### src/rtl/serial_tx_pkg.sv
// rtl/serial_tx_pkg.sv - shared state encoding and bit-order constants for the serial transmitter
package serial_tx_pkg;

  typedef enum logic {
    ST_IDLE  = 1'b0,
    ST_SHIFT = 1'b1
  } state_t;

  localparam logic MSB_FIRST = 1'b1;
  localparam logic LSB_FIRST = 1'b0;

endpackage

### src/rtl/serial_tx_hold_buf.sv
// rtl/serial_tx_hold_buf.sv - one-entry valid/ready hold register for data and bit order
module serial_tx_hold_buf #(
  parameter int WIDTH = 8
) (
  input  logic             clk,
  input  logic             rst,
  input  logic             in_valid,
  output logic             in_ready,
  input  logic [WIDTH-1:0] in_data,
  input  logic             in_msb_first,
  input  logic             pop,
  output logic             hold_valid,
  output logic [WIDTH-1:0] hold_data,
  output logic             hold_msb_first
);

  // Accept and pop are mutually exclusive: accept needs an empty buffer, pop a full one.
  always_ff @(posedge clk) begin
    if (rst) begin
      hold_valid     <= 1'b0;
      hold_data      <= '0;
      hold_msb_first <= 1'b0;
    end else if (pop) begin
      hold_valid <= 1'b0;
    end else if (in_valid && !hold_valid) begin
      hold_valid     <= 1'b1;
      hold_data      <= in_data;
      hold_msb_first <= in_msb_first;
    end
  end

  assign in_ready = !hold_valid;

endmodule

### src/rtl/serial_tx_shifter.sv
// rtl/serial_tx_shifter.sv - parallel-in serial-out transmitter with per-word bit order and frame markers
module serial_tx_shifter
  import serial_tx_pkg::*;
#(
  parameter int WIDTH = 8
) (
  input  logic             clk,
  input  logic             rst,
  input  logic             enable,
  input  logic             in_valid,
  output logic             in_ready,
  input  logic [WIDTH-1:0] in_data,
  input  logic             in_msb_first,
  output logic             serial_out,
  output logic             serial_valid,
  output logic             frame_start,
  output logic             frame_end,
  output logic             busy
);

  localparam int CNT_WIDTH = $clog2(WIDTH);
  localparam logic [CNT_WIDTH-1:0] LAST_IDX = CNT_WIDTH'(WIDTH - 1);
  localparam logic [CNT_WIDTH-1:0] PENULT_IDX = CNT_WIDTH'(WIDTH - 2);

  logic             hold_valid;
  logic [WIDTH-1:0] hold_data;
  logic             hold_msb_first;
  logic             pop;

  serial_tx_hold_buf #(.WIDTH(WIDTH)) u_hold (
    .clk            (clk),
    .rst            (rst),
    .in_valid       (in_valid),
    .in_ready       (in_ready),
    .in_data        (in_data),
    .in_msb_first   (in_msb_first),
    .pop            (pop),
    .hold_valid     (hold_valid),
    .hold_data      (hold_data),
    .hold_msb_first (hold_msb_first)
  );

  state_t               state, state_next;
  logic [WIDTH-1:0]     shreg, shreg_next;
  logic [CNT_WIDTH-1:0] bit_cnt, bit_cnt_next;
  logic                 msb_reg, msb_next;
  logic                 so_next, sv_next, fs_next, fe_next;

  // Bit 0 of a fresh word goes straight to serial_out at the load edge; the shifter keeps the rest.
  logic             load_bit;
  logic [WIDTH-1:0] load_rem;
  assign load_bit = (hold_msb_first == MSB_FIRST) ? hold_data[WIDTH-1] : hold_data[0];
  assign load_rem = (hold_msb_first == LSB_FIRST) ? (hold_data >> 1) : (hold_data << 1);

  always_comb begin
    state_next   = state;
    shreg_next   = shreg;
    bit_cnt_next = bit_cnt;
    msb_next     = msb_reg;
    so_next      = serial_out;
    sv_next      = 1'b0;
    fs_next      = 1'b0;
    fe_next      = 1'b0;
    pop          = 1'b0;
    if (enable) begin
      if ((state == ST_IDLE || bit_cnt == LAST_IDX) && hold_valid) begin
        pop          = 1'b1;
        state_next   = ST_SHIFT;
        shreg_next   = load_rem;
        bit_cnt_next = '0;
        msb_next     = hold_msb_first;
        so_next      = load_bit;
        sv_next      = 1'b1;
        fs_next      = 1'b1;
      end else if (state == ST_IDLE || bit_cnt == LAST_IDX) begin
        state_next = ST_IDLE;
        so_next    = 1'b0;
      end else begin
        so_next      = (msb_reg == MSB_FIRST) ? shreg[WIDTH-1] : shreg[0];
        shreg_next   = (msb_reg == MSB_FIRST) ? (shreg << 1) : (shreg >> 1);
        bit_cnt_next = bit_cnt + 1'b1;
        sv_next      = 1'b1;
        fe_next      = (bit_cnt == PENULT_IDX);
      end
    end
  end

  always_ff @(posedge clk) begin
    if (rst) begin
      state        <= ST_IDLE;
      shreg        <= '0;
      bit_cnt      <= '0;
      msb_reg      <= 1'b0;
      serial_out   <= 1'b0;
      serial_valid <= 1'b0;
      frame_start  <= 1'b0;
      frame_end    <= 1'b0;
    end else begin
      state        <= state_next;
      shreg        <= shreg_next;
      bit_cnt      <= bit_cnt_next;
      msb_reg      <= msb_next;
      serial_out   <= so_next;
      serial_valid <= sv_next;
      frame_start  <= fs_next;
      frame_end    <= fe_next;
    end
  end

  assign busy = (state == ST_SHIFT) || hold_valid;

endmodule

### config.mk
export PLATFORM = asap7
export DESIGN_NAME = serial_tx_shifter
export DESIGN_NICKNAME = d
export VERILOG_FILES = /design/src/rtl/serial_tx_pkg.sv /design/src/rtl/serial_tx_hold_buf.sv /design/src/rtl/serial_tx_shifter.sv
export SDC_FILE = /design/constraint.sdc
export NUM_CORES = 1
export LEC_CHECK = 0
export BUFFER_PORTS_ARGS = -buffer_cell BUFx2_ASAP7_75t_R
export CAP_MARGIN = 30
export CORE_AREA = 1 1 8.6 8.8
export CORNER = WC
export DETAILED_ROUTE_END_ITERATION = 6
export DIE_AREA = 0 0 9.6 9.8
export GPL_TIMING_DRIVEN = 1
export PLACE_DENSITY = 0.6
export SYNTH_ARGS = -nofsm -noshare
export SYNTH_HDL_FRONTEND = slang
export SYNTH_SLANG_ARGS = --single-unit
### constraint.sdc
# times in ps, capacitances in fF
create_clock -name clk -period 370 [get_ports clk]
set_input_delay 55.5 -clock clk [delete_from_list [all_inputs] [get_ports clk]]
set_output_delay 55.5 -clock clk [all_outputs]
set_load 1 [all_outputs]
[Yosys cells after proc, flatten, opt, wreduce, memory -nomap -nowiden]
Cells that the tools add are included.
Operators by class
  equality and inequality tests: 3
  multiplexer cells: 16
  bitwise operators: 3
  $add $sub $neg: 1
  reductions and logical operators: 13
Operators with widths (count)
  8-bit 2-to-1 mux: 4
  1-bit 2-to-1 mux: 10
  2-bit AND reduction: 4
  3-bit == test, second input constant: 2
  3-bit 2-to-1 mux: 2
  2-bit OR reduction: 2
  4-bit OR reduction: 1
  3-bit by 1-bit adder with 3-bit output, second input constant: 1
  1-bit inverter: 3
  1-bit logical AND: 2
  1-bit logical OR: 2
  2-bit by 1-bit != test with 1-bit output, second input constant: 1
  2-bit nonzero test: 1
  1-bit logical NOT: 1
Word-level totals
  register bits after elaboration: 27
  input bits: 13

[Longest topological paths before layout]
Gate-level depths: netlist (run 1).
  word-level depth: 7
  depth in mapped cells: 6
  depth with buffers taken out: 4

[Modules after synthesis]
Synthesis (run 1) repeated with hierarchy kept, for this count alone.
Second synthesis, totals
  cells, all modules: 191
  area total of the unflattened synthesis: 23.109 um2
By module, submodules not included
  serial_tx_shifter: area each 15.980 um2, times used 1, cells an instance 135
  serial_tx_hold_buf: area each 7.130 um2, times used 1, cells an instance 56

[Worst setup path before layout (run 1)]
OpenSTA, ideal clock, no wires.
  path type: flip-flop to flip-flop
  start point: register bit_cnt[1]
  end point: register shreg[1]
  buffers on the path: 1
  slack: 32.5 ps
  data arrival time: 307.5 ps
  data required time: 340.0 ps
  cell stages (with the launch flop): 6
  clock period less this slack: 337.5 ps
  cells stage by stage: DFFHQNx1 > NOR3x2 > NOR2x2 > BUFx6f > OR3x1 > AND5x1
Between the ends
  cells in the longest elaborated chain, start to end: 5
  elaborated cells between the ends (all ways): 6
RTL lines
  start, declared: RTL line serial_tx_shifter.sv:45  | logic [CNT_WIDTH-1:0] bit_cnt, bit_cnt_next;
  start signal, assigned: RTL line serial_tx_shifter.sv:101  | bit_cnt <= bit_cnt_next;
  3-bit == test (*): RTL line serial_tx_shifter.sv:66, serial_tx_shifter.sv:75
  1-bit logical OR (*): RTL line serial_tx_shifter.sv:66, serial_tx_shifter.sv:75
  1-bit logical AND: RTL line serial_tx_shifter.sv:66  | if ((state == ST_IDLE || bit_cnt == LAST_IDX) && hold_valid) begin
  2-bit by 1-bit != test with 1-bit output (no line)
  2-bit AND reduction (no line)
  end signal, assigned: RTL line serial_tx_shifter.sv:100  | shreg <= shreg_next;
  end, declared: RTL line serial_tx_shifter.sv:44  | logic [WIDTH-1:0] shreg, shreg_next;
Mark *: on every way between the ends. The rest lies on a longest branch, timed or not.
A chain may end at the register's enable or synchronous reset.

[Worst setup path after layout (run 1)]
  start point: register bit_cnt[2]
  end point: register shreg[3]
The elaborated chain is that of the path after synthesis.

==> results.cfg, run 1 <==
[setup_path]
worst_r2r_path_depth = 4
critPathMaxStageDelay_ps = 123
slowest_stage = DFFHQNx1
worstSetupPathType = reg -> reg
startpoint_type = flip-flop
reg2reg_to = shreg[3]
worstPathArrival_ps = 413
worstPathRequired_ps = 429
end_kind = flip-flop
cp_max_fo = 17
path_cells = NOR3x2 > NOR2x2 > OR3x1 > AND5x1
regToRegSetupSlack_ps = 16
r2r_start = bit_cnt[2]

[synth]
synth_comb_area_leader = simple AND/OR/NAND/NOR gates
synth_ff_type = DFFHQNx1
avgSynthCellArea_um2 = 0.120
synthArstFlopShare_pct = 0
synthDistinctLibCells = 29
synthCells = 194
synth_compound_area_share_pct = 20.3
synth_seq_area_share_pct = 33.8
synth-xor-area-share_pct = 0
yosys.area_share.simple_pct = 31.7
netlist_area_um2 = 23.3
syn-num-nets = 207
synthAdderAreaFrac_pct = 0
synth_seq_cells = 27
yosys_warnings = 1

[place]
gp_congestion = 0.498
hpwl_um = 295
dpl_cell_area_um2 = 24.7
pre_cts_ws_ps = 31.0
dp_cells = 253
io_buffers = 18

[layout]
seq_area_um2 = 7.89
area_growth_pct = 9.19
drive_above_1_share_pct = 35.1
antenna_cells = 0
layout.nets = 216
top_regs = shreg x8, u_hold.hold_data x8, bit_cnt x3
final_cell_count_no_fill = 258
layout_commonest_cell = NAND2x1
layout_common_cells = NAND2x1, BUFx2, DFFHQNx1, INVx1, OR3x1
n_fill_cell = 307
final_util_pct = 44.6
multi_input_area_um2 = 12.1
stdcell_area_um2 = 25.5

[cts]
cts-root-buf = BUFx2
clkTransAtPathRegs_ps = 79
hold_buffers = 0
clockBufferDepth = 2
clk_latency_ps = 80
numClockSinks = 27
cts_tree = done
htreeDepth = 1
numCtsBuffers = 3

[hold_path]
holdPathStages = 2
hold_start = in_data[6]
whs_endpoint = u_hold.hold_data[6]
hp-class = in -> reg

[sta]
setup_viol = 0
clock.fmax_ghz = 2.82
finalSetupTns_ps = 0
finalCritPeriodShare_pct = 95.8
fin_ws_ps = 15.7
grt_setup_unrepaired = no
slew_headroom_pct = 59.0
period_needed_ps = 354
whs_ps = 9.21
worst_slew_pin_slew_ps = 131
hold_viol = 0
slew_violations = 0
clock_skew_ps = 9.04

[floorplan]
die_h_um = 9.80
start_util_pct = 40.8
pin_count = 19
dieArea_um2 = 94.1
chipWidth_um = 9.60
rows = 28
coreArea_um2 = 57.2

[drt]
drt_iter0_markers = 28
firstDrtPassIters = 2
wl_um = 407
ant_nets = 0
vias_per_cell = 6.10
num_vias = 1575
routedWlPerCell_um = 1.58
drc = 0

[global_route]
grt_pass1_vias = 1538
overflow = 0
grt_pass1_wl_um = 670
grt.total_usage_pct = 5.49
grt_max_degree = 20

[outcome]
status = completed

[pwr]
power_density_nw_per_um2 = 6510
power.total_uw = 166
peakVddDrop_uv = 1870
p_leak_nw = 281

[job]
maxCapViolations = 0
-- worst max-delay path by stage --
| stage | from | end | slack (ps) | cells past startpoint |
|---|---|---|---|---|
| 6_report | bit_cnt[2] | shreg[3] | 16 | 4 |
| 5_1_grt | bit_cnt[2] | shreg[3] | 2 | 4 |
| 4_1_cts | bit_cnt[2] | shreg[3] | 18 | 4 |
| 3_5_place_dp | bit_cnt[2] | serial_out | 31 | 4 |
| 3_3_place_gp | bit_cnt[2] | serial_out | 36 | 4 |
| 2_1_floorplan | bit_cnt[1] | shreg[1] | 33 | 5 |
-- cells by family after synthesis --
kind of cell	count (synthesis)
AND/OR/NAND/NOR	76
flip-flops	27
AO/OA/AOI/OAI	43
buffers and inverters	48
-- layer usage --
layer | wire length (um) | track usage [%]
M3 | 210 | 11.5
M6 | 0 | 0
M4 | 27 | 1.79
M5 | 9 | 1.43
M7 | 0 | 0
M2 | 160 | 11.7
-- worst max-delay path, delay by kind of cell (launching register included) --
family / cells / cell delay, ps
flip-flops: 1 / 123
AND/OR/NAND/NOR: 4 / 207
-- layout make-up --
class	count	area share (%)
multi-input combinational	119	47.6
clock buffer	4	2.58
inverter	24	4.29
tap	56	6.41
sequential	27	31.0
timing repair buffer	28	8.19
-- power breakdown --
part           total, mW  leakage (nW)  switching [mW]  internal [mW]
combinational     0.0382           195          0.0180         0.0200
clock             0.0499          12.7          0.0220         0.0279
sequential        0.0778          73.4         0.00412         0.0737
-- cells in the mapped netlist, drive strengths merged (2+ instances only) --
cell type,count,area share (%)
BUF,24,9.6
INV,24,4.7
DFFHQN,27,34
NOR2,7,2.9
NAND2,31,12
AO21,8,3.0
NOR3,3,2.6
OR2,3,1.1
AOI21,3,1.5
AND5,8,4.0
OA211,12,6.0
AO32,2,1.0
OA21,15,6.6
AO221,2,1.3
OR3,20,7.5
-- timing repair --
| action | CTS | global route |
|---|---|---|
| endpoints found under the setup margin | 1 | 0 |
| gates resized for setup | 1 | 0 |
| setup buffers | 1 | 0 |
(Power assumes the default switching activity.)
==> run 2, diff against run 1 <==
--- a/config.mk
+++ b/config.mk
@@ -9,10 +9,11 @@
 export CAP_MARGIN = 30
 export CORE_AREA = 1 1 8.6 8.8
 export CORNER = WC
+export CTS_CLUSTER_SIZE = 12
 export DETAILED_ROUTE_END_ITERATION = 6
 export DIE_AREA = 0 0 9.6 9.8
 export GPL_TIMING_DRIVEN = 1
-export PLACE_DENSITY = 0.6
+export PLACE_DENSITY_LB_ADDON = 0.08
 export SYNTH_ARGS = -nofsm -noshare
 export SYNTH_HDL_FRONTEND = slang
 export SYNTH_SLANG_ARGS = --single-unit
==> constraint.sdc (replaced) <==
# times in ps, capacitances in fF
create_clock -name clk -period 370 [get_ports clk]
set_input_delay 55.5 -clock clk [delete_from_list [all_inputs] [get_ports clk]]
set_output_delay 55.5 -clock clk [all_outputs]
set_load 2 [all_outputs]
==> results.cfg, run 2 (synthesis gave the netlist of run 1 again) <==
[cts]
clkTransAtPathRegs_ps = 80
numClockSinks = 27
clockBufferDepth = 2
clk_latency_ps = 80
numCtsBuffers = 3
hold_buffers = 0
cts_tree = done
htreeDepth = 1
cts-root-buf = BUFx2

[setup_path]
regToRegSetupSlack_ps = 14
cp_max_fo = 17
worst_r2r_path_depth = 4
worstPathRequired_ps = 427
end_kind = flip-flop
worstPathArrival_ps = 413
worstSetupPathType = reg -> reg
startpoint_type = flip-flop

[sta]
setup_viol = 0
period_needed_ps = 356
whs_ps = 8.55
grt_setup_unrepaired = no
slew_violations = 0
finalCritPeriodShare_pct = 96.2
slew_headroom_pct = 59.2
hold_viol = 0
worst_slew_pin_slew_ps = 131
clock_skew_ps = 10.4
finalSetupTns_ps = 0
clock.fmax_ghz = 2.81

[layout]
area_growth_pct = 9.75
drive_above_1_share_pct = 35.3
layout_common_cells = NAND2x1, BUFx2, DFFHQNx1, INVx1, OR3x1
top_regs = shreg x8, u_hold.hold_data x8, bit_cnt x3
antenna_cells = 0
layout.nets = 218

[drt]
m3_length_um = 200
num_vias = 1664
vias_per_cell = 6.40
highest_layer = M5
wl_m4_um = 30
firstDrtPassIters = 3
drt_iter0_markers = 50
drc = 0
ant_nets = 0
routedWlPerCell_um = 1.60
wl_um = 417
drt-m2-wl_um = 176

[global_route]
grt_max_degree = 20
grt.total_usage_pct = 5.79
grt_pass1_vias = 1576
grt_pass1_wl_um = 707
overflow = 0

[floorplan]
start_util_pct = 40.8
coreArea_um2 = 57.2
chipWidth_um = 9.60
dieArea_um2 = 94.1
pin_count = 19
rows = 28
die_h_um = 9.80

[pwr]
p_leak_nw = 282
power_density_nw_per_um2 = 6510
peakVddDrop_uv = 1730

[place]
hpwl_um = 301
gp_congestion = 0.547
io_buffers = 18

[outcome]
status = completed

[hold_path]
holdPathStages = 2
hp-class = in -> reg

[job]
maxCapViolations = 0
[run 2: report_power, final]
| group | internal [mW] | switching, mW | total, mW |
|---|---|---|---|
| Sequential | 0.0736 | 0.00386 | 0.0775 |
| Combinational | 0.0203 | 0.0186 | 0.0391 |
| Clock | 0.0279 | 0.0222 | 0.0500 |
[run 2: final cells by class]
type	instances	area, um^2
clock buffer	4	0.656
fill	298	31.6
tap	56	1.63
sequential	27	7.87
inverter	24	1.09
timing repair buffer	30	2.23
multi-input combinational	119	12.1
[run 2: path summary, 6_finish.rpt]
check	from	to
worst min register to register	shreg[1]	shreg[1]
worst min-delay path	in_data[7]	u_hold.hold_data[7]
worst max register to register	bit_cnt[2]	shreg[5]
worst max-delay path	bit_cnt[2]	shreg[5]
[run 2: what timing repair did]
item | 4_1_cts | 5_1_grt
endpoints found under the setup margin | 1 | 0
setup buffers | 2 | 0
resized for setup | 0 | 0
hold endpoints to repair | 0 | 0
[run 2: critical path, stage by stage, from the launching register on]
cell	delay, ps
DFFHQNx1	125
NOR3x2	48
NOR2x2	57
OR3x1	43
AND5x1	56
[run 2: metal layers]
layer	up-vias	GRT usage [%]
M3	66	10.8
M7	-	0
M5	0	1.61
M1	669	-
M2	915	14.1
M6	0	0
M4	14	1.83
[run 2: per-stage QoR]
stage | std cells | worst slack (ps) | utilization [%] | cell area [um^2] | power, mW
final | 260 | 14.2 | 44.8 | 25.6 | 0.167
after detailed placement | 254 | 30.9 | 43.4 | 24.8 | 0.119
after global routing | 260 | 8.70 | 44.8 | 25.6 | 0.172
after CTS | 260 | 18.4 | 44.8 | 25.6 | 0.168
after floorplan | 194 | 32.5 | - | 23.3 | 0.117
after global placement | 254 | 38.1 | 43.4 | 24.8 | 0.119
==> run 3, diff against run 2 <==
--- a/config.mk
+++ b/config.mk
@@ -13,6 +13,7 @@
 export DETAILED_ROUTE_END_ITERATION = 6
 export DIE_AREA = 0 0 9.6 9.8
 export GPL_TIMING_DRIVEN = 1
+export MAX_ROUTING_LAYER = M5
 export PLACE_DENSITY_LB_ADDON = 0.08
 export SYNTH_ARGS = -nofsm -noshare
 export SYNTH_HDL_FRONTEND = slang
==> results.cfg, run 3 (synthesis gave the netlist of run 1 again) <==
[cts]
cts_tree = done
htreeDepth = 1
hold_buffers = 0
cts_resized = 0
clkTransAtPathRegs_ps = 81
clockBufferDepth = 2
cts-root-buf = BUFx2
clk_latency_ps = 81
numClockSinks = 27
numCtsBuffers = 3

[setup_path]
worstPathRequired_ps = 431
worstPathArrival_ps = 411
regToRegSetupSlack_ps = 20
reg2reg_to = shreg[4]
critPathMaxStageDelay_ps = 124
slowest_stage = DFFHQNx1
startpoint_type = flip-flop
end_kind = flip-flop
worst_r2r_path_depth = 4
r2r_start = bit_cnt[2]
cp_max_fo = 12
path_cells = NOR3x2 > OR2x2 > OR3x1 > AND5x1
worstSetupPathType = reg -> reg

[sta]
hold_viol = 0
worst_slew_pin_slew_ps = 130
setup_viol = 0
slew_violations = 0
clock_skew_ps = 7.82
slew_headroom_pct = 59.5
finalSetupTns_ps = 0
finalCritPeriodShare_pct = 94.6
clock.fmax_ghz = 2.86
period_needed_ps = 350
grt_setup_unrepaired = no
whs_ps = 8.09

[global_route]
grt_pass1_wl_um = 701
use_m4_pct = 1.48
overflow = 0
grt_max_degree = 20
grt.total_usage_pct = 7.62
grt_busiest_layer = M2
globalRoutem3Util_pct = 10.8
use_m2_pct = 14.8
grt_pass1_vias = 1552

[pwr]
power.total_uw = 168
p_leak_nw = 284
power_density_nw_per_um2 = 6550
peakVddDrop_uv = 1770

[outcome]
status = completed

[floorplan]
rows = 28
dieArea_um2 = 94.1
chipWidth_um = 9.60
coreArea_um2 = 57.2
pin_count = 19
die_h_um = 9.80
start_util_pct = 40.8

[hold_path]
whs_endpoint = u_hold.hold_data[5]
holdPathStages = 2
hp-class = in -> reg
hold_start = in_data[5]

[layout]
multi_input_area_um2 = 12.1
seq_area_um2 = 7.87
layout_common_cells = NAND2x1, BUFx2, DFFHQNx1, INVx1, OR3x1
n_fill_cell = 322
stdcell_area_um2 = 25.7
antenna_cells = 0
top_regs = shreg x8, u_hold.hold_data x8, bit_cnt x3
area_growth_pct = 10.0
final_cell_count_no_fill = 260
drive_above_1_share_pct = 35.3
layout.nets = 218

[place]
io_buffers = 18
gp_congestion = 0.550
dp_cells = 254
dpl_cell_area_um2 = 24.8
hpwl_um = 308

[drt]
num_vias = 1580
routedWlPerCell_um = 1.63
vias_per_cell = 6.08
wl_um = 424
firstDrtPassIters = 3
ant_nets = 0
drc = 0
drt_iter0_markers = 52

[job]
maxCapViolations = 0
[run 3: changes by cell type in the layout (fill, tap and decap cells not counted)]
cell    delta
BUFx3      -1
BUFx6f     +1
[run 3: worst max path at each step]
stage | from | to
after detailed placement | bit_cnt[2] | serial_out
after global routing | bit_cnt[2] | shreg[4]
after global placement | bit_cnt[2] | serial_out
after floorplan | bit_cnt[1] | shreg[1]
after CTS | bit_cnt[2] | shreg[4]
final | bit_cnt[2] | shreg[4]
[run 3: timing repair]
action,in CTS,in global routing
endpoints found under the hold margin,0,0
setup endpoints to repair,1,0
setup buffers,2,0
[run 3: power by group]
| group | switching, mW | leakage (nW) | internal [mW] |
|---|---|---|---|
| sequential | 0.00393 | 72.8 | 0.0736 |
| combinational | 0.0186 | 198 | 0.0205 |
| clock | 0.0232 | 12.7 | 0.0279 |
| total | 0.0457 | 284 | 0.122 |
[run 3: critical path, delay by kind of cell, from the launching register on]
kind          cells  cell delay (ps)
simple gates      4              204
flops             1              124
[run 3: cell type report]
class / count / area share, %
timing repair buffer: 30 / 8.92
clock buffer: 4 / 2.56
inverter: 24 / 4.26
multi-input combinational: 119 / 47.2
tap: 56 / 6.36
sequential: 27 / 30.7
[run 3: layer usage]
layer  routed length, um  vias to the layer above  share of wire (%)
M3                   197                       54                 46
M6                     0                        0                  0
M4                    20                       12                4.7
M7                     0                        -                  0
M2                   195                      845                 46
M5                    10                        0                2.4
M1                     -                      669                  -
[run 3: through the flow]
step | utilization [%] | worst slack [ps]
detailed placement | 43.4 | 31.3
floorplan | - | 32.5
global placement | 43.4 | 38.1
CTS | 44.9 | 20.5
finish | 44.9 | 20.0
global route | 44.9 | 12.4
